$ cat src/rtl/acc_sp_unit.sv
// acc_sp_unit
// -----------------------------------------------------------------------------
// Accumulator and stack-pointer register unit for the accumulator datapath.
// Builds the immediate forms (sign-extended, sign-extended << 1, zero-extended,
// upper-placed), selects and registers the accumulator source, and owns a
// stack pointer that pushes/pops by STEP without an ALU pass.
//
// Optional feature macro: ACC_SP_BOUNDS_CHECK_EN
//   defined   : push/pop are refused at the stack bounds and raise sticky
//               SpOverflow / SpUnderflow flags (cleared by FaultClr).
//   undefined : push/pop always adjust SP modulo 2^DW, flags tied 0,
//               FaultClr ignored.
//
// Ports:
//   CLK         in   1   clock, rising edge
//   reset       in   1   synchronous, active-high
//   IR          in   IW  immediate field
//   MemData     in   DW  memory read data
//   MDR         in   DW  memory data register
//   ALU         in   DW  ALU result
//   AccSrc      in   3   accumulator source select
//   AccWrite    in   1   accumulator write enable
//   SpOp        in   2   00 hold, 01 push, 10 pop, 11 load from ALU
//   FaultClr    in   1   clears sticky fault flags
//   AccOutput   out  DW  accumulator register
//   SpOutput    out  DW  stack-pointer register
//   SE          out  DW  sign-extended IR
//   SELeft      out  DW  SE << 1, truncated
//   ZE          out  DW  zero-extended IR
//   StackEmpty  out  1   SP == SP_INIT
//   StackFull   out  1   SP - STEP < SP_LIMIT (DW+1 bits wide)
//   SpOverflow  out  1   sticky: push refused
//   SpUnderflow out  1   sticky: pop refused
// -----------------------------------------------------------------------------
module acc_sp_unit #(
    parameter int unsigned     DW       = 16,
    parameter int unsigned     IW       = 8,
    parameter logic [DW-1:0]   SP_INIT  = 16'h0400,
    parameter logic [DW-1:0]   SP_LIMIT = 16'h03F0,
    parameter int unsigned     STEP     = 2
) (
    input  logic          CLK,
    input  logic          reset,
    input  logic [IW-1:0] IR,
    input  logic [DW-1:0] MemData,
    input  logic [DW-1:0] MDR,
    input  logic [DW-1:0] ALU,
    input  logic [2:0]    AccSrc,
    input  logic          AccWrite,
    input  logic [1:0]    SpOp,
    input  logic          FaultClr,
    output logic [DW-1:0] AccOutput,
    output logic [DW-1:0] SpOutput,
    output logic [DW-1:0] SE,
    output logic [DW-1:0] SELeft,
    output logic [DW-1:0] ZE,
    output logic          StackEmpty,
    output logic          StackFull,
    output logic          SpOverflow,
    output logic          SpUnderflow
);

    localparam logic [1:0] SP_HOLD = 2'b00;
    localparam logic [1:0] SP_PUSH = 2'b01;
    localparam logic [1:0] SP_POP  = 2'b10;
    localparam logic [1:0] SP_LOAD = 2'b11;

    function automatic logic signed [DW-1:0] signExtend(input logic [IW-1:0] v);
        logic signed [DW-1:0] r;
        r = {{(DW-IW){v[IW-1]}}, v};
        return r;
    endfunction

    function automatic logic [DW-1:0] zeroExtend(input logic [IW-1:0] v);
        return {{(DW-IW){1'b0}}, v};
    endfunction

    // Immediate forms (combinational)
    logic signed [DW-1:0] seSigned;

    assign seSigned = signExtend(IR);
    assign SE       = seSigned;
    assign SELeft   = {seSigned[DW-2:0], 1'b0};
    assign ZE       = zeroExtend(IR);

    // Accumulator source select
    logic [DW-1:0] accNext;

    always_comb begin
        accNext = AccOutput;
        case (AccSrc)
            3'd0:    accNext = {IR, {(DW-IW){1'b0}}};
            3'd1:    accNext = MDR;
            3'd2:    accNext = MemData;
            3'd3:    accNext = SE;
            3'd4:    accNext = ALU;
            3'd5:    accNext = ZE;
            // Lower fill: keeps the upper immediate loaded by source 0.
            3'd6:    accNext = {AccOutput[DW-1:IW], IR};
            default: accNext = AccOutput;
        endcase
    end

    always_ff @(posedge CLK) begin
        if (reset) begin
            AccOutput <= '0;
        end else if (AccWrite) begin
            AccOutput <= accNext;
        end
    end

    // Stack bounds, one extra bit so a borrow/carry is visible
    logic [DW:0] spWide;
    logic [DW:0] stepWide;
    logic [DW:0] limitWide;
    logic [DW:0] spDec;
    logic [DW:0] spInc;

    assign spWide    = {1'b0, SpOutput};
    assign stepWide  = (DW+1)'(STEP);
    assign limitWide = {1'b0, SP_LIMIT};
    assign spDec     = spWide - stepWide;
    assign spInc     = spWide + stepWide;

    // A borrow out of the subtraction means SP is already below STEP.
    assign StackFull  = spDec[DW] | (spDec < limitWide);
    assign StackEmpty = (SpOutput == SP_INIT);

    logic [DW-1:0] spNext;

`ifdef ACC_SP_BOUNDS_CHECK_EN
    logic [DW:0] initWide;
    logic        popOk;
    logic        ovfNext;
    logic        udfNext;

    assign initWide = {1'b0, SP_INIT};
    assign popOk    = !StackEmpty && (spInc <= initWide);

    always_comb begin
        spNext  = SpOutput;
        ovfNext = SpOverflow;
        udfNext = SpUnderflow;
        // Clear first so a fault raised in the same cycle wins.
        if (FaultClr) begin
            ovfNext = 1'b0;
            udfNext = 1'b0;
        end
        case (SpOp)
            SP_PUSH: begin
                if (!StackFull) spNext  = spDec[DW-1:0];
                else            ovfNext = 1'b1;
            end
            SP_POP: begin
                if (popOk) spNext  = spInc[DW-1:0];
                else       udfNext = 1'b1;
            end
            SP_LOAD: spNext = ALU;
            SP_HOLD: spNext = SpOutput;
            default: spNext = SpOutput;
        endcase
    end

    always_ff @(posedge CLK) begin
        if (reset) begin
            SpOutput    <= SP_INIT;
            SpOverflow  <= 1'b0;
            SpUnderflow <= 1'b0;
        end else begin
            SpOutput    <= spNext;
            SpOverflow  <= ovfNext;
            SpUnderflow <= udfNext;
        end
    end
`else
    logic unusedFaultClr;

    assign unusedFaultClr = FaultClr;
    assign SpOverflow     = 1'b0;
    assign SpUnderflow    = 1'b0;

    // Without bounds checking push/pop simply wrap modulo 2^DW.
    always_comb begin
        spNext = SpOutput;
        case (SpOp)
            SP_PUSH: spNext = spDec[DW-1:0];
            SP_POP:  spNext = spInc[DW-1:0];
            SP_LOAD: spNext = ALU;
            SP_HOLD: spNext = SpOutput;
            default: spNext = SpOutput;
        endcase
    end

    always_ff @(posedge CLK) begin
        if (reset) begin
            SpOutput <= SP_INIT;
        end else begin
            SpOutput <= spNext;
        end
    end
`endif

endmodule

$ cat config.mk
export PLATFORM = asap7
export DESIGN_NAME = acc_sp_unit
export DESIGN_NICKNAME = d
export VERILOG_FILES = /design/src/rtl/acc_sp_unit.sv
export SDC_FILE = /design/constraint.sdc
export NUM_CORES = 1
export LEC_CHECK = 0
export BUFFER_PORTS_ARGS = -buffer_cell BUFx2_ASAP7_75t_R
export CORE_ASPECT_RATIO = 1.75
export CORE_MARGIN = 1.5
export CORE_UTILIZATION = 50
export CORNER = TC
export DETAILED_ROUTE_END_ITERATION = 7
export PLACE_DENSITY = 0.9
export SLEW_MARGIN = 40
export SYNTH_ARGS = -nofsm -noshare
export SYNTH_HDL_FRONTEND = slang
export SYNTH_SLANG_ARGS = --single-unit
$ cat constraint.sdc
# times in ps, capacitances in fF
create_clock -name CLK -period 450 [get_ports CLK]
set_input_delay 90 -clock CLK [delete_from_list [all_inputs] [get_ports CLK]]
set_output_delay 90 -clock CLK [all_outputs]
set_load 1 [all_outputs]
Word level (Yosys, flattened, before mapping)
Index checks and enable logic that the tools add are counted.
{"block": "totals", "register_bits": 32, "in_bits": 65, "output_inout_bits": 84}
{"block": "op_classes", "addsub": 2, "order_cmp": 1, "eq_ne": 10, "mux": 2, "bitwise": 2, "n_reduce_logical": 6}
{"cell": "16-bit one-hot mux with 7 select lines", "n": 1}
{"cell": "16-bit one-hot mux with 3 select lines", "n": 1}
{"cell": "17-bit by 10-bit < comparator with 1-bit output, second input constant", "n": 1}
{"cell": "16-bit by 2-bit subtractor with 17-bit output, second input constant", "n": 1}
{"cell": "16-bit by 2-bit adder with 16-bit output, second input constant", "n": 1}
{"cell": "16-bit by 11-bit == test with 1-bit output, second input constant", "n": 1}
{"cell": "3-bit == test, second input constant", "n": 3}
{"cell": "7-bit nonzero test", "n": 1}
{"cell": "3-bit by 2-bit == test with 1-bit output, second input constant", "n": 2}
{"cell": "6-bit nonzero test", "n": 1}
{"cell": "2-bit == test, second input constant", "n": 2}
{"cell": "3-bit by 1-bit == test with 1-bit output, second input constant", "n": 1}
{"cell": "3-bit logical NOT", "n": 1}
{"cell": "3-bit AND reduction", "n": 1}
{"cell": "2-bit by 1-bit == test with 1-bit output, second input constant", "n": 1}
{"cell": "2-bit logical NOT", "n": 1}
{"cell": "2-bit AND reduction", "n": 1}
{"cell": "1-bit NOT", "n": 1}
{"cell": "1-bit OR", "n": 1}

Longest topological paths before layout
Gate-level depths: netlist (run 1).
{"block": "depth", "word_depth": 3, "mapped_depth": 8, "ltp_nobuf": 5}

Worst setup path before layout (run 1)
OpenSTA, ideal clock, no wires.
{"block": "synth_timing", "kind": "reg2out", "start": "register SpOutput[3]", "end": "output port StackFull", "arrival_time_ps": 250.8, "setup_slack_ps": 109.2, "path_stages_with_launch": 8, "path_buffers": 2, "cell_sequence": "DFFHQNx1 BUFx3 AND4x1 BUFx2 AND4x1 XNOR2x2 NOR3x1 AO32x1"}
{"block": "synth_between", "elab_chain_len": 3}
{"item": "start: declaration", "line": "53", "source": "output logic [DW-1:0] SpOutput,"}
{"item": "start signal: assignment", "line": "198", "source": "SpOutput <= spNext;"}
{"item": "16-bit by 2-bit subtractor with 17-bit output *", "line": "122", "source": "assign spDec = spWide - stepWide;"}
{"item": "17-bit by 10-bit < comparator with 1-bit output", "line": "126", "source": "assign StackFull = spDec[DW] | (spDec < limitWide);"}
{"item": "1-bit OR *", "line": "126"}
{"item": "end: declaration", "line": "58", "source": "output logic StackFull,"}
Every way passes the cells marked *; elsewhere a longest branch is shown, timed or not.

Final worst setup path (run 1)
{"block": "layout_timing", "start": "register SpOutput[4]", "end": "output port StackFull"}
The elaborated chain is that of the path after synthesis.

==> results.cfg, run 1 <==
[worst_setup_path]
start_kind = flop
crit_path_cell_trace = AND4x2 -> AND4x1 -> XNOR2x2 -> NOR3x1 -> AO32x1 -> BUFx2
cp_max_fo = 11
crit_type = reg2out
required_ps = 360
cp-end-kind = primary output
max_stage_delay_ps = 72
critPathSlowestCell = DFFHQNx1
crit_arrival_ps = 342

[pwr]
power.density_nw_per_um2 = 5380
sequentialPowerShare = 0.368
clkPwrFrac = 0.227
leakage_nw = 39.7
ir_drop_uv = 1540
sw_frac_of_total = 0.336
intPower_uw = 184
combPwrFrac = 0.406
power.switching_uw = 93.3

[global_routing]
grt_pass1_vias = 3731
grt_overflow = 0
grtUsageTotal = 0.0943
grt_pass1_wl_um = 1850
grt_max_degree = 25

[floorplanning]
rows = 45
core_area_sq_um = 84.6
die-area_sq_um = 153
die_h_um = 15.3
start_util = 0.509
pin_count = 149
die_x_um = 10.0

[yosys]
yosysWarnings = 1
synth_top_area_cell = DFFHQNx1
ys_ff_latch = 32
yosysSeqAreaShare = 0.216
synth_top_area_share = 0.216
postSynthCellCount = 394
ys_types = 34
synth_area_sq_um = 43.1
syn_avg_cell_area_sq_um = 0.109
synthTopCellsByArea = DFFHQNx1 (22%), BUFx2 (13%), AO21x1 (7.5%), OA211x2 (7.0%), NAND2x1 (6.5%)

[timing]
max_freq_mhz = 2320
rsz0062_at_grt = no
max_slew_margin = 0.525
min_period_ps = 432
setup_viol = 0
final.setup.worst_slack_ps = 18.2
tightest_slew_ps = 152
tns_ps = 0
final-hold-violation-count = 0
post-route-period-util = 0.960
skew_ps = 3.10
drv_slew = 0

[cells_and_area]
layout.nets = 539
n_antenna_cell = 0
area_growth_syn_to_layout_pct = 19.6
drive_above_1_share = 0.461
seqCellArea_sq_um = 9.33
nFillCells = 477
multiInputGateArea_sq_um = 25.9

[route]
drt_iter0_drc = 150
wire_per_inst_um = 2.16
final_antenna_net_count = 0
drt-pass1-iter-count = 4
vias_per_cell = 6.89
routed-wl-m4_um = 135
wl_m3_um = 615
dr.max_layer_used = M5
drc = 0
wl_m2_um = 376
wirelength_um = 1220
vias = 3891

[clock_network]
clkTransAtPathRegs_ps = 20
clk_latency_ps = 55
cts.sinks = 32
cts_buffer_depth = 2
cts_tree = done
cts-root-buf = BUFx4
postCtsSetupRepairBufs = 0
cts_max_level = 2
cts_inserted_buffers = 5

[run_status]
status = finished clean

[hold_path]
min_path_type = in2reg

[placement]
place_congestion = 0.580
portBuffers = 136
hpwl_um = 1030
pre_cts_slack_ps = 65.0

[job]
drv_cap = 0
==> final cells by class <==
| class | instances | area share |
|---|---|---|
| multi-input cells | 239 | 0.502 |
| repair buffers | 143 | 0.204 |
| flip-flops and latches | 32 | 0.181 |
| well taps | 90 | 0.0509 |
| inverters | 42 | 0.0356 |
| clock buffers | 7 | 0.0153 |
| tie cells | 11 | 0.00933 |
| clock inverters | 1 | 0.00141 |
==> cells in the mapped netlist (all sizes together) <==
master and instances:
XNOR2 9, NAND3 1, INV 42, AO221 15, OA222 1, OA211 26, AOI22 1, NOR3 1
AO32 9, OAI21 4, AND4 8, AOI221 3, TIELO 1, OA22 1, AOI21 6, AO21 37
AOI211 4, OR4 6, OR2 1, AND3 16, OA31 1, NAND2 32, OR3 8, AND2 23
OR5 2, BUF 80, OAI22 1, OA21 4, AO22 10, AO31 1, NOR2 8, DFFHQN 32
==> critical path: cells and delay by family, from the launching register on <==
| kind | cells | cell delay, ps |
|---|---|---|
| flops | 1 | 72 |
| buf+inv | 1 | 21 |
| compound gates | 1 | 28 |
| simple gates | 3 | 124 |
| xor+xnor | 1 | 40 |
==> power groups by stage <==
stage / logic (mW) / registers, mW / clock network (mW)
after floorplan: 0.0912 / 0.101 / 0
after global placement: 0.110 / 0.105 / 0
after detailed placement: 0.112 / 0.105 / 0
after CTS: 0.112 / 0.102 / 0.0631
after global routing: 0.118 / 0.103 / 0.0658
final: 0.113 / 0.102 / 0.0628
==> cells by family after synthesis <==
kind of cell | after synthesis | share of synthesized area
AO/OA/AOI/OAI | 124 | 0.343
XOR/XNOR | 9 | 0.0335
buffers and inverters | 122 | 0.182
flip-flops | 32 | 0.216
other | 1 | 0.00101
AND/OR/NAND/NOR | 106 | 0.225
==> final timing paths <==
kind / depth (start not counted) / slack [ps] / end / startpoint
min reg2reg: 2 / 83 / AccOutput[4] / AccOutput[4]
min: 3 / 60 / SpOutput[1] / ALU[1]
max reg2reg: 6 / 115 / SpOutput[14] / SpOutput[1]
max: 6 / 18 / StackFull / SpOutput[4]
==> cell usage in the layout, fill, tap and decap left out, types with 5 or more instances in the layout <==
master,count
DFFHQNx1,32
AND2x2,23
AO21x1,37
NOR2x1,8
XNOR2x2,9
OR3x1,8
TIELOx1,11
AND4x1,7
AO32x1,9
AOI21x1,6
AO22x1,10
INVx1,42
OR4x1,6
NAND2x1,32
BUFx3,7
OA211x2,26
AND3x1,16
BUFx2,137
AO221x1,15
BUFx4,5
==> stage by stage <==
stage / hold WS (ps) / instance area [sq um] / power [mW] / std cells / utilization
finish: 60.5 / 51.6 / 0.277 / 565 / 0.609
global route: 60.4 / 51.6 / 0.286 / 565 / 0.609
CTS: 59.8 / 51.6 / 0.277 / 565 / 0.609
detailed placement: 82.5 / 50.7 / 0.217 / 557 / 0.599
global placement: 82.4 / 50.7 / 0.215 / 557 / 0.599
floorplan: 80.2 / 43.6 / 0.192 / 404 / -
==> flip-flops by register name (all words and copies together), names as in the netlist <==
signal     cells
AccOutput     16
SpOutput      16
==> timing repair <==
item / CTS / global route
hold endpoints to repair: 0 / 0
gates resized for setup: 0 / 1
setup endpoints to repair: 0 / 1
hold buffers: 0 / 0
==> metal layers <==
metal,vias up,GRT usage
M1,1493,-
M2,1977,0.175
M3,348,0.205
M4,73,0.0243
M5,0,0.0506
M6,0,0
M7,-,0
(Power assumes the default switching activity.)
==> inputs of run 2 (changes only) <==
Settings changed: CORE_UTILIZATION 50 to 40, PLACE_DENSITY 0.9 to 0.76.
==> run 2 against run 1 <==
Combinational power barely moved. Final area rose by 0.48%. Highest routed layer unchanged. Clock power fell by 4.5%. Sequential share of layout area fell by 0.087 points. Die area rose by 19%.
==> results.cfg, run 2 (synthesis results as in run 1) <==
[route]
vias = 3869
drt-pass1-iter-count = 4
final_antenna_net_count = 0
drc = 0
vias_per_cell = 6.73
drt_iter0_drc = 147
wire_per_inst_um = 2.21
wirelength_um = 1270

[pwr]
fin_total_pwr_uw = 275
combPwrFrac = 0.412
clkPwrFrac = 0.218
intPower_uw = 181
sw_frac_of_total = 0.342
sequentialPowerShare = 0.370
leakage_nw = 39.6
power.density_nw_per_um2 = 5310
power.switching_uw = 94.1
ir_drop_uv = 1250

[timing]
rsz0062_at_grt = no
final-hold-violation-count = 0
post-route-period-util = 0.948
tns_ps = 0
setup_viol = 0
max_slew_margin = 0.516
skew_ps = 3.28
min_period_ps = 427
tightest_slew_ps = 155
drv_slew = 0
max_freq_mhz = 2340

[cells_and_area]
nFillCells = 593
mostFrequentLayoutCells = BUFx2 (136), INVx1 (42), AO21x1 (37)
area_growth_syn_to_layout_pct = 20.2
drive_above_1_share = 0.461
n_antenna_cell = 0
multiInputGateArea_sq_um = 25.9
seqCellArea_sq_um = 9.33
layout.nets = 539
layout_commonest_cell = BUFx2
largestRegisters = AccOutput (16), SpOutput (16)

[worst_setup_path]
crit_arrival_ps = 337
max_stage_delay_ps = 72
cp_num_buf_inv = 2
crit_type = reg2out
start_kind = flop
cp-end-kind = primary output
cp_max_fo = 8
crit_path_cell_trace = AND4x2 -> BUFx3 -> AO21x1 -> AO22x1 -> AND4x1 -> AO32x1 -> BUFx2
cp_top_family = simple AND/OR/NAND/NOR gates
critPathSlowestCell = DFFHQNx1
required_ps = 360

[clock_network]
cts_resized = 0
clkTransAtPathRegs_ps = 21
cts_max_level = 2
postCtsSetupRepairBufs = 0
cts_buffer_depth = 2
cts_inserted_buffers = 5
cts-hold-fix-buffers = 0
cts_tree = done
cts.sinks = 32
clk_latency_ps = 56
cts-root-buf = BUFx4

[floorplanning]
die_x_um = 10.8
start_util = 0.408
rows = 50
core_area_sq_um = 106
pin_count = 149
die-area_sq_um = 181
die_h_um = 16.7

[global_routing]
grt_pass1_vias = 3682
grtUsageTotal = 0.0817
grt_pass1_wl_um = 1920
grt_overflow = 0
grt_max_degree = 25

[job]
drv_cap = 0

[placement]
portBuffers = 136
place_congestion = 0.533
hpwl_um = 1070

[run_status]
status = finished clean

[hold_path]
min_path_type = in2reg
==> run 2: cell types whose count changed in the layout (fill, tap and decap cells not counted) <==
cell    delta
BUFx4f     +2
BUFx10     -1
BUFx2      -1
==> run 2: metal layers <==
metal | routed length (um) | GRT usage | vias up | share of wire
M5 | 88 | 0.0406 | 0 | 0.069
M3 | 649 | 0.181 | 318 | 0.51
M6 | 0 | 0 | 0 | 0
M1 | - | - | 1493 | -
M7 | 0 | 0 | - | 0
M2 | 405 | 0.145 | 1980 | 0.32
M4 | 127 | 0.0282 | 78 | 0.10
==> run 2: path summary, 6_finish.rpt <==
path / slack [ps] / cells past startpoint / from / to
worst min-delay path: 60 / 3 / ALU[1] / SpOutput[1]
worst max-delay path: 23 / 7 / SpOutput[4] / StackFull
worst min register to register: 83 / 2 / AccOutput[4] / AccOutput[4]
worst max register to register: 114 / 6 / SpOutput[1] / SpOutput[14]
==> run 2: layout make-up <==
cell class,instances,share of cell area
multi-input cells,239,0.500
inverters,42,0.0355
tie cells,11,0.00929
clock buffers,7,0.0144
flip-flops and latches,32,0.180
repair buffers,143,0.203
clock inverters,1,0.00141
well taps,100,0.0563
==> run 2: tightest hold or removal path: stages <==
cell and delay, ps:
BUFx2 18, AOI22x1 11, AOI21x1 9
==> run 2: power by group through the flow <==
stage                     clock network [mW]  logic, mW  registers (mW)
after floorplan                            0     0.0912           0.101
after global placement                     0      0.112           0.105
after detailed placement                   0      0.113           0.105
after CTS                             0.0612      0.113           0.102
after global routing                  0.0632      0.119           0.102
final                                 0.0600      0.113           0.102
==> run 2: stage by stage <==
| stage | setup slack (ps) | hold slack (ps) | cell area, sq um | instances | utilization |
|---|---|---|---|---|---|
| final | 23.4 | 59.9 | 51.8 | 575 | 0.490 |
| after global routing | 11.2 | 59.2 | 51.8 | 575 | 0.490 |
| after CTS | 11.6 | 58.4 | 51.8 | 575 | 0.490 |
| after detailed placement | 76.4 | 82.6 | 51.0 | 567 | 0.482 |
| after global placement | 76.9 | 82.4 | 51.0 | 567 | 0.482 |
| after floorplan | 109 | 80.2 | 43.6 | 404 | - |
==> inputs of run 3 (changes only) <==
Settings changed: CORE_MARGIN 1.5 to default, RECOVER_POWER from default to 50.
==> run 3 against run 2 <==
Clock power fell by 4.0%. Die area is 15% lower. Worst setup slack worse by 3.8 ps. Global-route usage grew 1.0 points. Sequential cell count unchanged. Critical path depth fell by 1. Clock skew down 0.39 ps. Sequential power hardly changed. Count of clock-buffer cells in the layout stayed put. Highest routed layer unchanged.
==> results.cfg, run 3 (synthesis results as in run 1) <==
[clock_network]
cts-root-buf = BUFx4
clk_latency_ps = 55
postCtsSetupRepairBufs = 0
cts_max_level = 2
cts_inserted_buffers = 5
clkTransAtPathRegs_ps = 20
cts_tree = done
cts_buffer_depth = 2
cts.sinks = 32

[timing]
drv_slew = 0
max_freq_mhz = 2320
skew_ps = 2.89
final-hold-violation-count = 0
rsz0062_at_grt = no
final.setup.worst_slack_ps = 19.5
setup_viol = 0
max_slew_margin = 0.599
tns_ps = 0
post-route-period-util = 0.957
min_period_ps = 430
tightest_slew_ps = 128

[worst_setup_path]
start_kind = flop
reg2reg_setup_slack_ps = 114
r2r-start = SpOutput[1]
crit_arrival_ps = 340
cp_max_fo = 11
crit_type = reg2out
cp-end-kind = primary output
required_ps = 360
reg2reg_to = SpOutput[14]
reg2reg_depth = 6

[run_status]
status = finished clean

[hold_path]
holdPathStages = 3
min_path_type = in2reg
worstHoldStart = ALU[1]
hold-path-endpoint = SpOutput[1]

[global_routing]
grt_pass1_wl_um = 1800
grt_max_degree = 22
grt_overflow = 0
grt_pass1_vias = 3674
grtUsageTotal = 0.0916

[pwr]
ir_drop_uv = 1890
leakage_nw = 39.5
power.density_nw_per_um2 = 5260

[floorplanning]
die_x_um = 9.85
rows = 50
start_util = 0.411
die_h_um = 15.7
die-area_sq_um = 155
core_area_sq_um = 105
pin_count = 149

[route]
drt_iter0_drc = 138
final_antenna_net_count = 0
wirelength_um = 1210
drc = 0
drt-pass1-iter-count = 3
wire_per_inst_um = 2.11
vias = 3848
vias_per_cell = 6.70

[cells_and_area]
multiInputGateArea_sq_um = 25.9
area_growth_syn_to_layout_pct = 20.0
drive_above_1_share = 0.460
mostFrequentLayoutCells = BUFx2 (137), INVx1 (42), AO21x1 (37)
largestRegisters = AccOutput (16), SpOutput (16)
nFillCells = 606
layout_commonest_cell = BUFx2
n_antenna_cell = 0
layout.nets = 539
seqCellArea_sq_um = 9.33

[job]
drv_cap = 0

[placement]
place_congestion = 0.560
pre_cts_slack_ps = 65.5
portBuffers = 136
hpwl_um = 1000
run 3: changes by cell type in the layout (fill, tap and decap cells not counted), sizes merged:
cell and delta:
INV -1
run 3: through the flow:
step	hold WS, ps	instances	area [sq um]	util	power, mW
after floorplan	80.2	404	43.6	-	0.192
after global placement	82.5	567	51.0	0.486	0.216
after detailed placement	82.4	567	51.0	0.486	0.217
after CTS	59.9	574	51.7	0.493	0.272
after global routing	58.8	574	51.7	0.493	0.280
final	61.6	574	51.7	0.493	0.272
run 3: critical path, cell delays in order, from the launching register on:
cell and delay, ps:
DFFHQNx1 72, AND4x2 65, AND4x1 44, XNOR2x2 40
NOR3x1 15, AO32x1 27, BUFx2 20
run 3: how the worst max path moves through the flow:
| stage | from | to | slack [ps] |
|---|---|---|---|
| 6_report | SpOutput[4] | StackFull | 20 |
| 3_3_place_gp | SpOutput[4] | StackFull | 67 |
| 5_1_grt | SpOutput[4] | StackFull | 12 |
| 2_1_floorplan | SpOutput[3] | StackFull | 109 |
| 3_5_place_dp | SpOutput[4] | StackFull | 65 |
| 4_1_cts | SpOutput[4] | StackFull | 2 |
run 3: report_power, final:
group          leakage [nW]  switching, mW  internal [mW]  total (mW)
Sequential             7.24        0.00861         0.0935       0.102
Clock                 0.870         0.0294         0.0282      0.0576
Combinational          31.4         0.0545         0.0581       0.113
run 3: routing by layer:
| layer | wire [um] | share of wire | GRT usage |
|---|---|---|---|
| M2 | 361 | 0.30 | 0.155 |
| M3 | 632 | 0.52 | 0.210 |
| M4 | 128 | 0.11 | 0.0292 |
| M5 | 88 | 0.073 | 0.0477 |
| M6 | 0 | 0 | 0 |
| M7 | 0 | 0 | 0 |
run 3: what timing repair did:
item | 4_1_cts | 5_1_grt
hold buffers | 0 | 0
resized for setup | 0 | 1
setup endpoints to repair | 0 | 1
run 3: layout make-up:
cell class / instances / share of cell area
clock buffer: 7 / 0.0144
inverter: 42 / 0.0355
multi-input combinational: 239 / 0.501
sequential: 32 / 0.180
tap: 100 / 0.0564
tie: 11 / 0.00930
timing repair buffer: 143 / 0.203
